==> src/rtl/pl_alu_pkg.sv <==
// Shared opcode, FSM-state and flag types for the pipelined ALU; PL_ALU_MUL_EN enables opcode 13 (MUL).
// Latency: none, types and helper only.
// Backpressure: none, types and helper only.
package pl_alu_pkg;

  localparam int OPC_W = 4;

  typedef enum logic [OPC_W-1:0] {
    OP_ADD   = 4'd0,
    OP_ADDC  = 4'd1,
    OP_SUB   = 4'd2,
    OP_CMP   = 4'd3,
    OP_AND   = 4'd4,
    OP_OR    = 4'd5,
    OP_LAND  = 4'd6,
    OP_LOR   = 4'd7,
    OP_NOT   = 4'd8,
    OP_LNOT  = 4'd9,
    OP_SHL   = 4'd10,
    OP_SHR   = 4'd11,
    OP_STORE = 4'd12,
    OP_MUL   = 4'd13,
    OP_ILL14 = 4'd14,
    OP_ILL15 = 4'd15
  } alu_op_e;

  typedef enum logic {
    IDLE = 1'b0,
    ITER = 1'b1
  } alu_state_e;

  // Flag bundle held in the output register next to the result.
  typedef struct packed {
    logic cout;
    logic zero;
    logic gt;
    logic lt;
    logic eq;
    logic illegal;
  } alu_flags_t;

  // True when an accepted op must go through the iterative datapath.
  // Zero-distance shifts complete in the single-cycle path instead.
  function automatic logic op_needs_iter(alu_op_e op, logic shamt_nz);
    logic r;
    r = 1'b0;
    case (op)
      OP_SHL, OP_SHR: r = shamt_nz;
`ifdef PL_ALU_MUL_EN
      OP_MUL:         r = 1'b1;
`endif
      default:        r = 1'b0;
    endcase
    return r;
  endfunction

endpackage

==> src/rtl/pl_alu_seq_if.sv <==
// Operation/result handshake bundle between the ID/EX producer, the ALU and the EX/MEM consumer.
// Latency: none, wiring only.
// Backpressure: in_ready stalls the producer, out_ready stalls the ALU result register.
interface pl_alu_seq_if
  import pl_alu_pkg::*;
#(
  parameter int WIDTH = 8
);

  logic             in_valid;
  logic             in_ready;
  logic [OPC_W-1:0] op;
  logic [WIDTH-1:0] op1;
  logic [WIDTH-1:0] op2;
  logic             cin;
  logic             out_valid;
  logic             out_ready;
  logic [WIDTH-1:0] dout;
  logic [WIDTH-1:0] dout_hi;
  logic             cout;
  logic             zero;
  logic             gt;
  logic             lt;
  logic             eq;
  logic             illegal;

  // Pipeline side: presents operations and consumes results.
  modport master (
    output in_valid, op, op1, op2, cin, out_ready,
    input  in_ready, out_valid, dout, dout_hi, cout, zero, gt, lt, eq, illegal
  );

  // ALU side.
  modport slave (
    input  in_valid, op, op1, op2, cin, out_ready,
    output in_ready, out_valid, dout, dout_hi, cout, zero, gt, lt, eq, illegal
  );

endinterface

==> src/rtl/pl_alu_iter.sv <==
// Iterative datapath: logical shifts one bit per cycle and (PL_ALU_MUL_EN) unsigned shift-add multiply.
// Latency: n cycles after start for a shift by n, WIDTH cycles for MUL; done marks the final step.
// Backpressure: none; the caller only starts it when the result register will be free on completion.
module pl_alu_iter
  import pl_alu_pkg::*;
#(
  parameter int WIDTH = 8,
  parameter int SHW   = $clog2(WIDTH)
) (
  input  logic             clk,
  input  logic             rst_n,
  input  logic             start_vld,
  input  alu_op_e          start_op,
  input  logic [WIDTH-1:0] start_op1,
  input  logic [WIDTH-1:0] start_op2,
  output logic             done,
  output logic [WIDTH-1:0] res_dat,
`ifdef PL_ALU_MUL_EN
  output logic [WIDTH-1:0] res_hi_dat,
`endif
  output logic             res_cout
);

  // Counter must hold WIDTH itself for MUL, hence one bit wider than the shift amount.
  localparam int CW = SHW + 1;

  logic [CW-1:0]    cnt_q, cnt_d;
  logic [WIDTH-1:0] acc_q, acc_d;   // shift operand, or multiplier / low product for MUL
  logic             left_q, left_d;
  logic [WIDTH-1:0] step_acc;
  logic             step_cout;

`ifdef PL_ALU_MUL_EN
  logic             mul_q, mul_d;
  logic [WIDTH-1:0] mcand_q, mcand_d;
  logic [WIDTH-1:0] hi_q, hi_d;
  logic [WIDTH-1:0] step_hi;
  logic [WIDTH:0]   psum;
`else
  logic [WIDTH-SHW-1:0] unused_op2_hi;
  assign unused_op2_hi = start_op2[WIDTH-1:SHW];
`endif

  // One iteration step computed from the working registers.
  always_comb begin
    step_acc  = left_q ? {acc_q[WIDTH-2:0], 1'b0} : {1'b0, acc_q[WIDTH-1:1]};
    step_cout = left_q ? acc_q[WIDTH-1] : acc_q[0];
`ifdef PL_ALU_MUL_EN
    psum    = {1'b0, hi_q} + (acc_q[0] ? {1'b0, mcand_q} : {(WIDTH+1){1'b0}});
    step_hi = psum[WIDTH:1];
    if (mul_q) begin
      // Partial product shifts right into the multiplier register.
      step_acc  = {psum[0], acc_q[WIDTH-1:1]};
      step_cout = 1'b0;
    end
`endif
  end

  // Load on start, otherwise step and count down while busy.
  always_comb begin
    cnt_d  = cnt_q;
    acc_d  = acc_q;
    left_d = left_q;
`ifdef PL_ALU_MUL_EN
    mul_d   = mul_q;
    mcand_d = mcand_q;
    hi_d    = hi_q;
`endif
    if (start_vld) begin
      left_d = (start_op == OP_SHL);
      acc_d  = start_op1;
      cnt_d  = {1'b0, start_op2[SHW-1:0]};
`ifdef PL_ALU_MUL_EN
      mul_d   = (start_op == OP_MUL);
      mcand_d = start_op1;
      hi_d    = '0;
      if (start_op == OP_MUL) begin
        acc_d = start_op2;
        cnt_d = CW'(WIDTH);
      end
`endif
    end else if (cnt_q != '0) begin
      cnt_d = cnt_q - CW'(1);
      acc_d = step_acc;
`ifdef PL_ALU_MUL_EN
      hi_d  = step_hi;
`endif
    end
  end

  // Working registers; reset discards any operation in flight.
  always_ff @(posedge clk or negedge rst_n) begin
    if (!rst_n) begin
      cnt_q  <= '0;
      acc_q  <= '0;
      left_q <= 1'b0;
`ifdef PL_ALU_MUL_EN
      mul_q   <= 1'b0;
      mcand_q <= '0;
      hi_q    <= '0;
`endif
    end else begin
      cnt_q  <= cnt_d;
      acc_q  <= acc_d;
      left_q <= left_d;
`ifdef PL_ALU_MUL_EN
      mul_q   <= mul_d;
      mcand_q <= mcand_d;
      hi_q    <= hi_d;
`endif
    end
  end

  // The final step's value is handed straight to the output register.
  assign done     = (cnt_q == CW'(1));
  assign res_dat  = step_acc;
  assign res_cout = step_cout;
`ifdef PL_ALU_MUL_EN
  assign res_hi_dat = step_hi;
`endif

endmodule

==> src/rtl/pl_alu_seq.sv <==
// Handshaked EX-stage ALU; PL_ALU_MUL_EN adds an iterative unsigned multiplier on opcode 13.
// Latency: 1 for single-cycle ops and zero shifts, n+1 for shift by n, WIDTH+1 for MUL.
// Backpressure: in_ready low while iterating or while a held result is not being consumed.
module pl_alu_seq
  import pl_alu_pkg::*;
#(
  parameter int WIDTH = 8
) (
  input logic         clk,
  input logic         rst_n,
  pl_alu_seq_if.slave bus
);

  localparam int SHW = $clog2(WIDTH);

  alu_state_e       state_q, state_d;
  logic             out_valid_q, out_valid_d;
  logic [WIDTH-1:0] dout_q, dout_d;
  alu_flags_t       flags_q, flags_d;
`ifdef PL_ALU_MUL_EN
  logic [WIDTH-1:0] dout_hi_q, dout_hi_d;
  logic [WIDTH-1:0] it_res_hi;
`endif

  alu_op_e          op;
  logic [SHW-1:0]   shamt;
  logic             load_ok;
  logic             in_ready;
  logic             accept;
  logic             go_iter;

  logic             it_done;
  logic [WIDTH-1:0] it_res;
  logic             it_cout;
  logic             it_zero;

  logic [WIDTH:0]   add_sum;
  logic [WIDTH:0]   sub_dif;
  logic [WIDTH-1:0] sc_dout;
  logic             sc_cout;
  logic             sc_gt;
  logic             sc_lt;
  logic             sc_eq;
  logic             sc_ill;

  assign op       = alu_op_e'(bus.op);
  assign shamt    = bus.op2[SHW-1:0];
  assign load_ok  = !out_valid_q || bus.out_ready;
  assign in_ready = (state_q == IDLE) && load_ok;
  assign accept   = bus.in_valid && in_ready;
  assign go_iter  = accept && op_needs_iter(op, shamt != '0);

  // Single-cycle datapath, evaluated on the live operands during the accept cycle.
  always_comb begin
    add_sum = {1'b0, bus.op1} + {1'b0, bus.op2}
            + {{WIDTH{1'b0}}, (op == OP_ADDC) && bus.cin};
    sub_dif = {1'b0, bus.op1} + {1'b0, ~bus.op2} + {{WIDTH{1'b0}}, 1'b1};
    sc_dout = '0;
    sc_cout = 1'b0;
    sc_gt   = 1'b0;
    sc_lt   = 1'b0;
    sc_eq   = 1'b0;
    sc_ill  = 1'b0;
    case (op)
      OP_ADD, OP_ADDC: begin
        sc_dout = add_sum[WIDTH-1:0];
        sc_cout = add_sum[WIDTH];
      end
      OP_SUB: begin
        sc_dout = sub_dif[WIDTH-1:0];
        sc_cout = sub_dif[WIDTH];
      end
      OP_CMP: begin
        sc_dout = sub_dif[WIDTH-1:0];
        sc_cout = sub_dif[WIDTH];
        sc_gt   = bus.op1 > bus.op2;
        sc_lt   = bus.op1 < bus.op2;
        sc_eq   = bus.op1 == bus.op2;
      end
      OP_AND:   sc_dout = bus.op1 & bus.op2;
      OP_OR:    sc_dout = bus.op1 | bus.op2;
      OP_LAND:  sc_dout = {{(WIDTH-1){1'b0}}, (|bus.op1) && (|bus.op2)};
      OP_LOR:   sc_dout = {{(WIDTH-1){1'b0}}, (|bus.op1) || (|bus.op2)};
      OP_NOT:   sc_dout = ~bus.op1;
      OP_LNOT:  sc_dout = {{(WIDTH-1){1'b0}}, ~|bus.op1};
      // Only reached for zero-distance shifts: operand passes through, nothing shifted out.
      OP_SHL, OP_SHR: sc_dout = bus.op1;
      OP_STORE: sc_dout = bus.op1;
`ifdef PL_ALU_MUL_EN
      OP_MUL:   sc_dout = '0;
`endif
      default:  sc_ill = 1'b1;
    endcase
  end

`ifdef PL_ALU_MUL_EN
  assign it_zero = (it_res == '0) && (it_res_hi == '0);
`else
  assign it_zero = (it_res == '0);
`endif

  // FSM next state and output-register load.
  always_comb begin
    state_d     = state_q;
    out_valid_d = out_valid_q;
    dout_d      = dout_q;
    flags_d     = flags_q;
`ifdef PL_ALU_MUL_EN
    dout_hi_d   = dout_hi_q;
`endif
    if (out_valid_q && bus.out_ready) begin
      out_valid_d = 1'b0;
    end
    case (state_q)
      IDLE: begin
        if (accept) begin
          if (go_iter) begin
            state_d = ITER;
          end else begin
            out_valid_d = 1'b1;
            dout_d      = sc_dout;
`ifdef PL_ALU_MUL_EN
            dout_hi_d   = '0;
`endif
            flags_d = '{cout: sc_cout, zero: !sc_ill && (sc_dout == '0),
                        gt: sc_gt, lt: sc_lt, eq: sc_eq, illegal: sc_ill};
          end
        end
      end
      ITER: begin
        // The register is necessarily free here: entry into ITER consumed or found it empty.
        if (it_done) begin
          state_d     = IDLE;
          out_valid_d = 1'b1;
          dout_d      = it_res;
`ifdef PL_ALU_MUL_EN
          dout_hi_d   = it_res_hi;
`endif
          flags_d = '{cout: it_cout, zero: it_zero,
                      gt: 1'b0, lt: 1'b0, eq: 1'b0, illegal: 1'b0};
        end
      end
      default: state_d = IDLE;
    endcase
  end

  // State and output register.
  always_ff @(posedge clk or negedge rst_n) begin
    if (!rst_n) begin
      state_q     <= IDLE;
      out_valid_q <= 1'b0;
      dout_q      <= '0;
      flags_q     <= '0;
`ifdef PL_ALU_MUL_EN
      dout_hi_q   <= '0;
`endif
    end else begin
      state_q     <= state_d;
      out_valid_q <= out_valid_d;
      dout_q      <= dout_d;
      flags_q     <= flags_d;
`ifdef PL_ALU_MUL_EN
      dout_hi_q   <= dout_hi_d;
`endif
    end
  end

  pl_alu_iter #(
    .WIDTH (WIDTH),
    .SHW   (SHW)
  ) u_iter (
    .clk        (clk),
    .rst_n      (rst_n),
    .start_vld  (go_iter),
    .start_op   (op),
    .start_op1  (bus.op1),
    .start_op2  (bus.op2),
    .done       (it_done),
    .res_dat    (it_res),
`ifdef PL_ALU_MUL_EN
    .res_hi_dat (it_res_hi),
`endif
    .res_cout   (it_cout)
  );

  assign bus.in_ready  = in_ready;
  assign bus.out_valid = out_valid_q;
  assign bus.dout      = dout_q;
`ifdef PL_ALU_MUL_EN
  assign bus.dout_hi   = dout_hi_q;
`else
  assign bus.dout_hi   = '0;
`endif
  assign bus.cout      = flags_q.cout;
  assign bus.zero      = flags_q.zero;
  assign bus.gt        = flags_q.gt;
  assign bus.lt        = flags_q.lt;
  assign bus.eq        = flags_q.eq;
  assign bus.illegal   = flags_q.illegal;

endmodule

==> src/flat_wrapper.sv <==
// flat-port wrapper written by rule: the top's interface ports become plain ports
module pl_alu_seq_flat import pl_alu_pkg::*;
#(
  parameter int WIDTH = 8
)
  (clk, rst_n, bus_in_valid, bus_op, bus_op1, bus_op2, bus_cin, bus_out_ready, bus_in_ready, bus_out_valid, bus_dout, bus_dout_hi, bus_cout, bus_zero, bus_gt, bus_lt, bus_eq, bus_illegal);
  pl_alu_seq_if #(.WIDTH(WIDTH)) bus_i ();
  input logic clk;
  input logic rst_n;
  input wire logic [$bits(bus_i.in_valid)-1:0] bus_in_valid;
  input wire logic [$bits(bus_i.op)-1:0] bus_op;
  input wire logic [$bits(bus_i.op1)-1:0] bus_op1;
  input wire logic [$bits(bus_i.op2)-1:0] bus_op2;
  input wire logic [$bits(bus_i.cin)-1:0] bus_cin;
  input wire logic [$bits(bus_i.out_ready)-1:0] bus_out_ready;
  output wire logic [$bits(bus_i.in_ready)-1:0] bus_in_ready;
  output wire logic [$bits(bus_i.out_valid)-1:0] bus_out_valid;
  output wire logic [$bits(bus_i.dout)-1:0] bus_dout;
  output wire logic [$bits(bus_i.dout_hi)-1:0] bus_dout_hi;
  output wire logic [$bits(bus_i.cout)-1:0] bus_cout;
  output wire logic [$bits(bus_i.zero)-1:0] bus_zero;
  output wire logic [$bits(bus_i.gt)-1:0] bus_gt;
  output wire logic [$bits(bus_i.lt)-1:0] bus_lt;
  output wire logic [$bits(bus_i.eq)-1:0] bus_eq;
  output wire logic [$bits(bus_i.illegal)-1:0] bus_illegal;
  assign bus_i.in_valid = bus_in_valid;
  assign bus_i.op = bus_op;
  assign bus_i.op1 = bus_op1;
  assign bus_i.op2 = bus_op2;
  assign bus_i.cin = bus_cin;
  assign bus_i.out_ready = bus_out_ready;
  assign bus_in_ready = bus_i.in_ready;
  assign bus_out_valid = bus_i.out_valid;
  assign bus_dout = bus_i.dout;
  assign bus_dout_hi = bus_i.dout_hi;
  assign bus_cout = bus_i.cout;
  assign bus_zero = bus_i.zero;
  assign bus_gt = bus_i.gt;
  assign bus_lt = bus_i.lt;
  assign bus_eq = bus_i.eq;
  assign bus_illegal = bus_i.illegal;
  pl_alu_seq #(.WIDTH(WIDTH)) u_core (.clk(clk), .rst_n(rst_n), .bus(bus_i));
endmodule
==> config.mk <==
export PLATFORM = ihp-sg13g2
export DESIGN_NAME = pl_alu_seq_flat
export DESIGN_NICKNAME = d
export VERILOG_FILES = /design/src/rtl/pl_alu_pkg.sv /design/src/rtl/pl_alu_seq_if.sv /design/src/rtl/pl_alu_iter.sv /design/src/rtl/pl_alu_seq.sv /design/src/flat_wrapper.sv
export SDC_FILE = /design/constraint.sdc
export NUM_CORES = 1
export LEC_CHECK = 0
export BUFFER_PORTS_ARGS = -buffer_cell sg13g2_buf_2
export CORE_MARGIN = 20
export CORE_UTILIZATION = 40
export DETAILED_ROUTE_END_ITERATION = 8
export GPL_ROUTABILITY_DRIVEN = 0
export GPL_TIMING_DRIVEN = 1
export PLACE_DENSITY = 0.6
export SLEW_MARGIN = 25
export SYNTH_ARGS = -nofsm -noshare
export SYNTH_HDL_FRONTEND = slang
export SYNTH_HIERARCHICAL = 1
export SYNTH_SLANG_ARGS = --single-unit
==> constraint.sdc <==
create_clock -name clk -period 4.05 [get_ports clk]
set_clock_uncertainty 0.15 [all_clocks]
set_input_delay 0.81 -clock clk [delete_from_list [all_inputs] [get_ports clk]]
set_output_delay 0.81 -clock clk [all_outputs]
set_load 0.02 [all_outputs]
==> ihp-sg13g2_excerpts/config.mk <==
# From ihp-sg13g2/config.mk (excerpt)
# The design's config.mk overrides what is set with ?=.
export DONT_USE_CELLS += \
sg13g2_lgcp_1 \
sg13g2_sighold \
sg13g2_slgcp_1 \
sg13g2_dfrbp_2
export IO_PLACER_V ?= Metal2
export IO_PLACER_H ?= Metal3
export CORE_MARGIN ?= 17.5
export PLACE_DENSITY ?= 0.65
export MIN_ROUTING_LAYER    ?= Metal2
export MAX_ROUTING_LAYER    ?= Metal5
==> ihp-sg13g2_excerpts/tech.lef <==
# From ihp-sg13g2/lef/sg13g2_tech.lef (excerpt)
LAYER Metal1
  TYPE ROUTING ;
  DIRECTION HORIZONTAL ;
  PITCH 0.42 ;
  WIDTH 0.16 ;
END Metal1
LAYER Metal2
  TYPE ROUTING ;
  DIRECTION VERTICAL ;
  PITCH 0.48 ;
  WIDTH 0.20 ;
END Metal2
LAYER Metal3
  TYPE ROUTING ;
  DIRECTION HORIZONTAL ;
  PITCH 0.42 ;
  WIDTH 0.20 ;
END Metal3
LAYER Metal4
  TYPE ROUTING ;
  DIRECTION VERTICAL ;
  PITCH 0.48 ;
  WIDTH 0.20 ;
END Metal4
LAYER Metal5
  TYPE ROUTING ;
  DIRECTION HORIZONTAL ;
  PITCH 0.42 ;
  WIDTH 0.20 ;
END Metal5
# From ihp-sg13g2/lef/sg13g2_stdcell.lef (excerpt)
SITE CoreSite
  CLASS CORE ;
  SIZE 0.48 BY 3.78 ;
END CoreSite
==> ihp-sg13g2_excerpts/setRC.tcl <==
# From ihp-sg13g2/setRC.tcl (excerpt)
# kohm/um and pF/um, for estimates until the routed wires are extracted.
set_layer_rc -layer Metal2 -resistance 2.53519E-03 -capacitance 1.69121E-04
set_layer_rc -layer Metal3 -resistance 1.54329E-03 -capacitance 1.82832E-04
set_layer_rc -layer Metal4 -resistance 6.31424E-04 -capacitance 1.66454E-04
set_layer_rc -layer Metal5 -resistance 6.84051E-04 -capacitance 8.57431E-05
set_wire_rc -signal -resistance 2.07259E-03 -capacitance 1.73072E-04
set_wire_rc -clock -resistance 2.48603E-03 -capacitance 1.44812E-04
==> ihp-sg13g2_excerpts/cells.lib <==
/* Excerpt of the cell library that the flow read, with its values unchanged. Cells: for some kinds
   of gate, the type with the most instances after synthesis of the first run. Some cells of the
   worst setup path after layout of the first run are included. Some of that path's arcs have their
   delay table, with only the index points near the path's slews and loads. Where several tables fit
   an arc's edges, the slowest sets its delay; tables that set no delay on this path are left out.
   Further tables are examples, with their first few index points only. Other cells, attributes and
   tables are omitted. */
/* ihp-sg13g2/lib/sg13g2_stdcell_typ_1p20V_25C.lib */
library (sg13g2_stdcell_typ_1p20V_25C) {
  delay_model : table_lookup;
  capacitive_load_unit (1,pf);
  leakage_power_unit : "1pW";
  time_unit : "1ns";
  voltage_unit : "1V";
  nom_temperature : 25;
  nom_voltage : 1.2;
  operating_conditions (sg13g2_stdcell_typ_1p20V_25C) {
    process : 1;
    temperature : 25;
    voltage : 1.2;
  }
  power_lut_template (POWER_7x7ds1) {
    variable_1 : input_transition_time;
    variable_2 : total_output_net_capacitance;
  }
  lu_table_template (TIMING_DELAY_7x7ds1) {
    variable_1 : input_net_transition;
    variable_2 : total_output_net_capacitance;
  }
  cell (sg13g2_a21o_1) {
    area : 12.7008;
    pin (X) {
      direction : "output";
      function : "((A1*A2)+B1)";
      timing () {
        related_pin : "A1";
        timing_sense : positive_unate;
        timing_type : combinational;
        when : "!B1";
        cell_rise (TIMING_DELAY_7x7ds1) {
          index_1 ("0.174, 0.3294");
          index_2 ("0.001, 0.0234");
          values ( \
            "0.142067, 0.214006", \
            "0.179515, 0.252822" \
          );
        }
      }
    }
    pin (A1) {
      direction : "input";
      capacitance : 0.00271758;
    }
    pin (A2) {
      direction : "input";
      capacitance : 0.00280734;
    }
    pin (B1) {
      direction : "input";
      capacitance : 0.00263163;
    }
  }
  cell (sg13g2_buf_2) {
    area : 9.072;
    pin (X) {
      direction : "output";
      function : "A";
      timing () {
        related_pin : "A";
        timing_sense : positive_unate;
        timing_type : combinational;
        cell_fall (TIMING_DELAY_7x7ds1) {
          index_1 ("0.0186, 0.0966, 0.174");
          index_2 ("0.001, 0.0468, 0.078");
          values ( \
            "0.0610477, 0.122568, 0.157706", \
            "0.0973287, 0.160149, 0.195372", \
            "0.121182, 0.185907, 0.221283" \
          );
        }
      }
    }
    pin (A) {
      direction : "input";
      capacitance : 0.00261926;
    }
  }
  cell (sg13g2_mux2_1) {
    area : 18.144;
    cell_leakage_power : 246.339;
    pin (X) {
      direction : "output";
      function : "(!S*A0)+(S*A1)";
      internal_power () {
        related_pin : "S";
        rise_power (POWER_7x7ds1) {
          index_1 ("0.0186, 0.0966, 0.174");
          index_2 ("0.001, 0.0234");
          values ( \
            "0.00907677, 0.00945737", \
            "0.00898543, 0.00934673", \
            "0.00895423, 0.00924473" \
          );
        }
      }
    }
    pin (A0) {
      direction : "input";
      capacitance : 0.00278055;
    }
    pin (A1) {
      direction : "input";
      capacitance : 0.00288461;
    }
    pin (S) {
      direction : "input";
      capacitance : 0.00505031;
    }
  }
  cell (sg13g2_nand4_1) {
    area : 10.8864;
    pin (Y) {
      direction : "output";
      function : "!(A*B*C*D)";
      timing () {
        related_pin : "C";
        timing_sense : negative_unate;
        timing_type : combinational;
        cell_fall (TIMING_DELAY_7x7ds1) {
          index_1 ("0.0966, 0.174");
          index_2 ("0.001, 0.0234, 0.039");
          values ( \
            "0.10484, 0.287102, 0.410026", \
            "0.122763, 0.31317, 0.436788" \
          );
        }
      }
    }
    pin (A) {
      direction : "input";
      capacitance : 0.00287103;
    }
    pin (B) {
      direction : "input";
      capacitance : 0.00301034;
    }
    pin (C) {
      direction : "input";
      capacitance : 0.00302907;
    }
    pin (D) {
      direction : "input";
      capacitance : 0.00299934;
    }
  }
  cell (sg13g2_nor2_1) {
    area : 7.2576;
    cell_leakage_power : 82.9235;
    pin (Y) {
      direction : "output";
      function : "!(A+B)";
    }
    pin (A) {
      direction : "input";
      capacitance : 0.00304068;
    }
    pin (B) {
      direction : "input";
      capacitance : 0.00291906;
    }
  }
  cell (sg13g2_o21ai_1) {
    area : 9.072;
    cell_leakage_power : 126.64;
    pin (Y) {
      direction : "output";
      function : "!((A1+A2)*B1)";
    }
    pin (A1) {
      direction : "input";
      capacitance : 0.00337155;
    }
    pin (A2) {
      direction : "input";
      capacitance : 0.0033406;
    }
    pin (B1) {
      direction : "input";
      capacitance : 0.00320963;
    }
  }
  cell (sg13g2_xnor2_1) {
    area : 14.5152;
    pin (Y) {
      direction : "output";
      function : "!(A^B)";
      timing () {
        related_pin : "B";
        timing_sense : positive_unate;
        timing_type : combinational;
        when : "A";
        cell_fall (TIMING_DELAY_7x7ds1) {
          index_1 ("0.0186, 0.0966");
          index_2 ("0.001, 0.0234");
          values ( \
            "0.0719399, 0.16319", \
            "0.103958, 0.197621" \
          );
        }
      }
    }
    pin (A) {
      direction : "input";
      capacitance : 0.00562179;
    }
    pin (B) {
      direction : "input";
      capacitance : 0.00508831;
    }
  }
}
# Use of the excerpt's cells after synthesis of the first run
synth_cells_by_type:
  columns: ["lib_cell", "n", "area_um2"]
  rows:
  - ["o21ai_1", 52, 471.7]
  - ["nor2_1", 39, 283.0]
  - ["mux2_1", 35, 635.0]
  - ["nand4_1", 12, 130.6]
  - ["a21o_1", 11, 139.7]
  - ["xnor2_1", 9, 130.6]
  - ["buf_2", 3, 27.2]
  - ["other types (25)", 265, 3574.1]
  - ["total", 426, 5392.2]

# Cell delays on the worst setup path of the routed design of the first run
# Loads are pin plus wire capacitance. Wire resistance can move a delay away from a plain table lookup.
layout_path_start:
  kind: "input-to-reg"
  port_arrival_ns: 0.8100
layout_path_arcs:
  columns: ["lib_cell", "pins", "edge_in_out", "wire_delay_in_ns", "input_slew_ns", "output_load_pF", "arc_delay_ns"]
  rows:
  - ["buf_2", "A->X", "fall->fall", 0.0000, 0.0001, 0.0397, 0.1037]
  - ["buf_1", "A->X", "fall->fall", 0.0005, 0.0726, 0.0300, 0.1462]
  - ["nor2_2", "A->Y", "fall->rise", 0.0002, 0.0987, 0.0239, 0.1390]
  - ["nand4_1", "C->Y", "rise->fall", 0.0001, 0.1166, 0.0119, 0.1991]
  - ["nand4_1", "B->Y", "fall->rise", 0.0000, 0.1636, 0.0078, 0.1023]
  - ["nand4_1", "B->Y", "rise->fall", 0.0001, 0.0750, 0.0204, 0.2475]
  - ["a221oi_1", "B2->Y", "fall->rise", 0.0003, 0.2513, 0.0092, 0.2527]
  - ["nor2_1", "A->Y", "rise->fall", 0.0001, 0.1943, 0.0100, 0.1080]
  - ["xnor2_1", "B->Y", "fall->fall", 0.0001, 0.0721, 0.0035, 0.1043]
  - ["a221oi_1", "B1->Y", "fall->rise", 0.0000, 0.0556, 0.0097, 0.1866]
  - ["a21o_1", "A1->X", "rise->rise", 0.0001, 0.1866, 0.0038, 0.1540]
layout_path_end:
  arrival_time_ns: 2.5550
  required_ns: 4.0016
  path_slack_ns: 1.4465

==> run metrics, run 1 <==
run status=complete, no violations; Seq pwr share=46.6%; overall power=1.24 mW; WL final=13000 um; Crit Path Max Fanout=8; DPL Wire Length=10700 um; max-slew violation count=0; vias per inst=6.66; Tapcells=0; Net Sw Power=382 uW; Worst Setup End Kind=flop; Synth Cell Area=5390 um2; RSZ-0062 raised after global routing=no; Seq cells post-synth=29; CTS-repair resized insts=0; final worst path period share=64.3%; Lkg Pwr=463 nW; Clock Latency Late Sink=0.22 ns; Die X=156 um; hold slack final=0.138 ns; share of cells above drive strength 1=10.6%; Die Span Y=156 um; Placed Cells=470; Peak Freq=384 MHz; startpoint of the worst hold path=u_core/bus.gt; Worst VDD drop=3.07 mV; Clk network pwr share=12.5%; Critical Path RT=4.00 ns; initial antenna violation count=0; Via Count=3210; Comb pwr share=41.0%; H-tree depth=3; Main synth FF type=dfrbpq_1; Starting Density=41.1%; Pwr Density=211 nW/um2; Worst Setup Start Kind=input pin; vias in the first global route=3286; number of diodes=0; Ys Warns=5; Worst slew margin=84.3%; reg2reg start=u_core/u_iter/cnt_q[0]; CTS buffer count=9; worst reg2reg path endpoint=u_core/bus.zero; DRC Markers=0; Root Buffer=buf_4; largest net degree at the start of global routing=9; worst r2r path cells=9; Layout Cells excl Fill=482; initial DRC count=207; Cells after Synth=426; Unique masters post-synth=32; HP Class=flop to flop; # IOs=49; total grt overflow=0; overall routing resource usage=7.40%; cts hold-fix bufs=0; Setup Crit Path Kind=input pin to flop; # setup viols final=0; r2r setup slk=2.33 ns; core area=13100 um2; # Post-CTS Setup Buffers=0; clk slew on worst S/H paths=0.04 ns; Worst-Margin Slew=0.393 ns; max_cap viols=0; Final Hold Violating Endpoints=0; row cnt=30; Sink Count=29; Worst EP arrival=2.56 ns; pins over their fanout limit=0; First-pass DRT Iterations=4; setup_tns=0 ns; nets=506; die area=24400 um2; cell-internal power=860 uW; Antenna Violating Nets Remaining=0; per-cell routed wire length=26.9 um; fin crit period=2.60 ns; maximum buffer depth of the clock tree=2; Seq/Total Area, Yosys=26.3%; global-route wire length before repair=20500 um; syn_area_per_cell=12.7 um2; hold depth=2; switching fraction of total power=30.8%; area delta synth->final=9.45%; worst-case hold path end point=u_core/bus.gt; CTS tree=done; Port Buf Inserts=40
cell families after synthesis:
group	share of synthesized area, %
AOI/OAI and AO/OA	20.3
and+or+nand+nor	30.3
buffers and inverters	7.60
other	0.135
muxes	11.8
xor gates and xnor gates	3.50
DFF	26.3
layer usage:
metal	vias up	routed length, um	share of wire [%]	track usage (%)
Metal5	-	0	0	0
Metal4	0	582	4.5	0.114
Metal3	121	6030	47	12.2
Metal2	1461	6350	49	18.0
Metal1	1628	-	-	-
stage by stage:
step	util [%]	worst slack, ns	area, um2
5_1_grt	45.0	1.39	5900
3_3_place_gp	43.9	1.34	5760
6_report	45.0	1.45	5900
2_1_floorplan	-	1.72	5440
3_5_place_dp	43.9	1.27	5760
4_1_cts	45.0	1.51	5900
power by group through the flow:
stage / Combinational (mW) / Sequential (mW) / Clock, mW
2_1_floorplan: 0.357 / 0.598 / 0
3_3_place_gp: 0.509 / 0.583 / 0
3_5_place_dp: 0.511 / 0.584 / 0
4_1_cts: 0.514 / 0.580 / 0.159
5_1_grt: 0.563 / 0.588 / 0.170
6_report: 0.509 / 0.579 / 0.155
cell usage in the layout, fill, tap and decap left out, types with 16 or more instances in the layout:
master	Yosys	final
a21oi_1	27	27
nand2_1	33	33
buf_1	31	33
dfrbpq_1	29	29
inv_1	22	25
nor2_1	39	39
nand2b_1	16	16
buf_2	3	40
mux2_1	35	35
o21ai_1	52	52
sequential cells by signal, indices dropped and copies added, names as in the netlist:
register              cells
u_core/bus.lt             1
u_core/bus.out_valid      1
u_core/u_iter/left_q      1
u_core/bus.cout           1
u_core/bus.zero           1
u_core/u_iter/acc_q       8
u_core/u_iter/cnt_q       4
u_core/state_q            1
u_core/bus.gt             1
u_core/bus.dout           8
u_core/bus.illegal        1
u_core/bus.eq             1
critical path, cell delays in order:
cell      delay [ns]
buf_2           0.10
buf_1           0.15
nor2_2          0.14
nand4_1         0.20
nand4_1         0.10
nand4_1         0.25
a221oi_1        0.25
nor2_1          0.11
xnor2_1         0.10
a221oi_1        0.19
a21o_1          0.15
synthesized netlist by cell type (2+ instances only):
| library cell | n | area, um2 |
|---|---|---|
| xnor2_1 | 9 | 131 |
| a221oi_1 | 12 | 174 |
| dfrbpq_1 | 29 | 1420 |
| nand2b_1 | 16 | 145 |
| and2_1 | 9 | 81.6 |
| or2_1 | 9 | 81.6 |
| a21oi_1 | 27 | 245 |
| nor2_1 | 39 | 283 |
| nand2_1 | 33 | 240 |
| buf_2 | 3 | 27.2 |
| or4_1 | 2 | 29.0 |
| and4_1 | 3 | 43.5 |
| nor2b_1 | 8 | 72.6 |
| or3_1 | 2 | 25.4 |
| a22oi_1 | 6 | 65.1 |
| xor2_1 | 4 | 58.1 |
| inv_1 | 22 | 120 |
| buf_1 | 31 | 225 |
| nor4_1 | 11 | 120 |
| nand3_1 | 15 | 136 |
| and3_1 | 5 | 63.5 |
| mux2_1 | 35 | 635 |
| nor3_1 | 12 | 109 |
| nand4_1 | 12 | 131 |
| nand3b_1 | 4 | 50.8 |
| o21ai_1 | 52 | 472 |
| a21o_1 | 11 | 140 |
cell type report:
type / count / area, um2
Clock buffer: 9 / 131
Sequential cell: 29 / 1420
Multi-Input combinational cell: 338 / 3550
Tie cell: 8 / 58.1
Fill cell: 865 / 7220
Inverter: 22 / 120
Clock inverter: 3 / 16.3
Timing Repair Buffer: 73 / 602
worst max-delay path by stage:
stage | from | slack (ns) | endpoint
final | bus_op[3] | 1.45 | u_core/bus.zero
after CTS | bus_op[3] | 1.51 | u_core/bus.zero
after global routing | bus_op[3] | 1.39 | u_core/bus.dout[6]
after detailed placement | bus_op[3] | 1.27 | u_core/bus.zero
after global placement | bus_op2[0] | 1.34 | u_core/bus.zero
after floorplan | bus_op2[0] | 1.72 | u_core/bus.zero
No activity file was read; power rests on OpenSTA's default activity.
==> run 2, diff against run 1 <==
Clock period 4.05 ns to 2.4 ns, I/O delays scaled along.
==> run 2 against run 1 <==
Sequential cell count is the same; combinational power increased by 72%; critical path depth is 1 lower; critical endpoint unchanged; largest cell class unchanged.
==> run metrics, run 2 (synthesis results as in run 1) <==
Final Hold Violating Endpoints=0; initial antenna violation count=0; Seq pwr share=46.2%; maximum buffer depth of the clock tree=2; Via Count=3253; Crit. Startpoint=bus_op2[0]; RSZ-0062 raised after global routing=no; overall power=2.11 mW; area taken by multi-input logic gates=3550 um2; Tapcells=0; Worst Setup End Kind=flop; Lkg Pwr=464 nW; fin crit period=2.04 ns; Worst EP arrival=2.00 ns; overall routing resource usage=7.76%; Die Span Y=156 um; setup_tns=0 ns; max-slew violation count=0; commonest non-fill, non-tap cell in the layout=o21ai_1; Design Area, Final=5960 um2; largest net degree at the start of global routing=9; cell-internal power=1.46 mW; fillcell total=847; most used cell, CP=o21ai_1; pins over their fanout limit=0; WL final=13600 um; # setup viols final=0; Worst slew margin=85.7%; clk slew on worst S/H paths=0.04 ns; initial DRC count=274; Clock Latency Late Sink=0.22 ns; global-route wire length before repair=21400 um; Worst-Margin Slew=0.360 ns; Root Buffer=buf_4; final worst path period share=85.2%; vias per inst=6.65; Die X=156 um; run status=complete, no violations; reg2reg start=u_core/u_iter/cnt_q[0]; number of diodes=0; DRC Markers=0; Clk network pwr share=12.3%; worst setup margin=0.356 ns; switching fraction of total power=31.0%; most frequent cells in the layout=52 x o21ai_1, 42 x buf_2, 39 x nor2_1; startpoint of the worst hold path=u_core/bus.gt; max_cap viols=0; Peak Freq=489 MHz; area delta synth->final=10.6%; CTS-repair resized insts=0; Antenna Violating Nets Remaining=0; die area=24400 um2; First-pass DRT Iterations=5; row cnt=30; share of cells above drive strength 1=11.0%; per-cell routed wire length=27.8 um; Worst VDD drop=5.35 mV; DP Area=5820 um2; pre-CTS setup slack=0.143 ns; # Post-CTS Setup Buffers=0; Core Util, Final=45.5%; # IOs=49; Starting Density=41.1%; cts hold-fix bufs=0; DPL Wire Length=11200 um; CTS buffer count=9; worst path cell trace=buf_2, nor2b_1, a21oi_1, o21ai_1, xnor2_1, a221oi_1, o21ai_1, nor4_1, and4_1, a21o_1; Port Buf Inserts=40; Comb pwr share=41.5%; register area=1420 um2; nets=513; total grt overflow=0; Net Sw Power=656 uW; Pwr Density=355 nW/um2; Setup Crit Path Kind=input pin to flop; vias in the first global route=3349; Critical Path RT=2.36 ns; HP Class=flop to flop; CP peak stage delay=0.21 ns; CTS tree=done; core area=13100 um2; H-tree depth=3; Sink Count=29; Crit Path Max Fanout=6; Worst Setup Start Kind=input pin; slowest CP cell=nor2b_1
-- run 2: cell count changes in the layout (fill, tap and decap cells not counted) --
cell,change
buf_1,+4
buf_2,+2
buf_4,+1
-- run 2: critical path, delay by kind of cell --
kind                      cells  cell delay, ns
xor gates and xnor gates      1            0.10
buffers and inverters         1            0.09
AOI/OAI and AO/OA             5            0.74
and+or+nand+nor               3            0.59
-- run 2: path summary, 6_finish.rpt --
check                                endpoint  slack, ns  depth (start not counted)
hold / removal                  u_core/bus.gt       0.14                          2
hold reg to reg                 u_core/bus.gt       0.14                          2
min in group asynchronous  u_core/bus.dout[0]       0.29                          1
setup reg to reg              u_core/bus.zero       0.69                          9
max in group asynchronous      u_core/state_q       1.29                          3
setup / recovery              u_core/bus.zero       0.36                         10
-- run 2: layout make-up --
| cell class | count | area share, % |
|---|---|---|
| timing repair buffer | 80 | 11.1 |
| tie | 8 | 0.974 |
| clock inverter | 3 | 0.274 |
| sequential | 29 | 23.8 |
| inverter | 22 | 2.01 |
| multi-input combinational | 338 | 59.6 |
| clock buffer | 9 | 2.19 |
-- run 2: layer usage --
| layer | track usage, % | routed length, um | up-vias |
|---|---|---|---|
| Metal2 | 18.6 | 6620 | 1502 |
| Metal4 | 0.305 | 594 | 0 |
| Metal5 | 0 | 0 | - |
| Metal1 | - | - | 1644 |
| Metal3 | 12.8 | 6370 | 107 |
-- run 2: power groups by stage --
stage                     clock network [mW]  logic, mW  registers, mW
after detailed placement                   0      0.876          0.985
after global placement                     0      0.872          0.981
final                                  0.260      0.878          0.976
after floorplan                            0      0.602           1.01
after CTS                              0.268      0.879          0.979
after global routing                   0.290      0.969          0.993
-- run 2: stage by stage --
step                      cells  hold slack [ns]
final                       489            0.135
after global routing        489            0.159
after CTS                   489            0.142
after detailed placement    477            0.131
after global placement      477            0.124
after floorplan             433            0.119
==> run 3, diff against run 2 <==
Settings changed: CORE_UTILIZATION 40 to 60, PLACE_DENSITY 0.6 to 0.84, RECOVER_POWER set to 25.
==> run 3 against run 2 <==
Die area shrank 25%; via count grew 3.1%; routed wire length shrank 6.3%; critical endpoint unchanged; largest power group unchanged.
==> run metrics, run 3 (synthesis results as in run 1) <==
Worst-Margin Slew=0.441 ns; initial DRC count=299; Crit. Startpoint=bus_op[1]; Root Buffer=buf_4; WL final=12700 um; Setup Crit Path Kind=input pin to flop; vias in the first global route=3265; commonest non-fill, non-tap cell in the layout=o21ai_1; CTS tree=done; Worst Setup End Kind=flop; CP peak stage delay=0.21 ns; most frequent cells in the layout=52 x o21ai_1, 40 x buf_2, 39 x nor2_1; HP Class=flop to flop; run status=complete, no violations; share of cells above drive strength 1=10.7%; CP delay by family, top=simple AND/OR/NAND/NOR gates; slowest CP cell=nand4_1; fillcell total=430; per-cell routed wire length=26.1 um; Worst slew margin=82.4%; Tapcells=0; Core Util, Final=69.4%; First-pass DRT Iterations=4; cts hold-fix bufs=0; Worst VDD drop=3.68 mV; Die X=135 um; Starting Density=62.9%; nets=512; # IOs=49; Metal3 track demand over resource=15.3%; worst path cell trace=buf_2, nor2b_2, nand4_1, nand4_1, nand4_1, buf_1, a21oi_1, or4_1, and4_1, and4_1, a21o_1; max-slew violation count=0; CTS-repair resized insts=0; Via Count=3355; Worst EP arrival=1.98 ns; maximum buffer depth of the clock tree=2; Sink Count=29; worst r2r path cells=7; initial antenna violation count=0; CP endpoint=u_core/bus.zero; Clock Latency Late Sink=0.22 ns; Crit Path Max Fanout=7; Peak Freq=493 MHz; Critical Path RT=2.35 ns; Pwr Density=358 nW/um2; GR Util Metal4=0.105%; most used cell, CP=nand4_1; vias per inst=6.88; RSZ-0062 raised after global routing=no; GR Util Metal2=25.0%; CTS buffer count=9; clk slew on worst S/H paths=0.04 ns; gr busiest metal=Metal2; Port Buf Inserts=40; pins over their fanout limit=0; final worst path period share=84.6%; fin crit period=2.03 ns; overall routing resource usage=9.81%; Final Hold Violating Endpoints=0; Worst Setup Start Kind=input pin; r2r setup slk=0.64 ns; # setup viols final=0; Critical Path Stages=11; # Post-CTS Setup Buffers=0; global-route wire length before repair=20200 um; Lkg Pwr=196 nW; DRC Markers=0; setup_tns=0 ns; number of diodes=0; core area=8580 um2; die area=18200 um2; Buf/Inv on CP=2; max_cap viols=0; Die Span Y=135 um; area delta synth->final=10.4%; reg2reg start=u_core/u_iter/cnt_q[0]; Antenna Violating Nets Remaining=0; largest net degree at the start of global routing=9; worst reg2reg path endpoint=u_core/bus.gt; DPL Wire Length=10300 um; row cnt=24; H-tree depth=3; total grt overflow=0
run 3: power by group:
group	internal [mW]	switching [mW]	total (mW)
sequential	0.900	0.0807	0.981
clock	0.140	0.117	0.258
combinational	0.418	0.473	0.890
total	1.46	0.671	2.13
run 3: worst min-delay path by stage:
stage | start | endpoint | slack [ns] | cells past startpoint
floorplan | u_core/u_iter/cnt_q[3] | u_core/u_iter/cnt_q[3] | 0.12 | 2
global placement | u_core/bus.dout[3] | u_core/bus.dout[3] | 0.12 | 2
detailed placement | u_core/bus.gt | u_core/bus.gt | 0.13 | 2
CTS | u_core/bus.gt | u_core/bus.gt | 0.14 | 2
global route | u_core/bus.gt | u_core/bus.gt | 0.15 | 2
finish | u_core/bus.gt | u_core/bus.gt | 0.14 | 2
run 3: routing by layer:
layer	vias up	wire length [um]
Metal4	6	787
Metal1	1640	-
Metal3	176	5640
Metal5	-	37
Metal2	1533	6260
run 3: worst min-delay path, delay by kind of cell, from the launching register on:
family	cells	cell delay (ns)
AO/OA/AOI/OAI	1	0.04
flip-flops	1	0.18
AND/OR/NAND/NOR	1	0.04
run 3: area by class of cell:
class                   count  area [um2]  share of cell area (%)
multi-input cells         338        3550                    59.7
tie cells                   8        58.1                   0.975
repair buffers             79         653                    11.0
flip-flops and latches     29        1420                    23.9
clock buffers               9         131                    2.19
clock inverters             3        16.3                   0.274
inverters                  22         120                    2.01
run 3: metrics by stage:
stage | hold slack, ns | total power [mW] | instance area, um2 | worst slack, ns | cells
2_1_floorplan | 0.119 | 1.61 | 5440 | 0.397 | 433
3_3_place_gp | 0.123 | 1.83 | 5810 | 0.221 | 476
3_5_place_dp | 0.133 | 1.86 | 5810 | 0.168 | 476
4_1_cts | 0.144 | 2.12 | 5950 | 0.391 | 488
5_1_grt | 0.151 | 2.23 | 5950 | 0.242 | 488
6_report | 0.142 | 2.13 | 5950 | 0.370 | 488
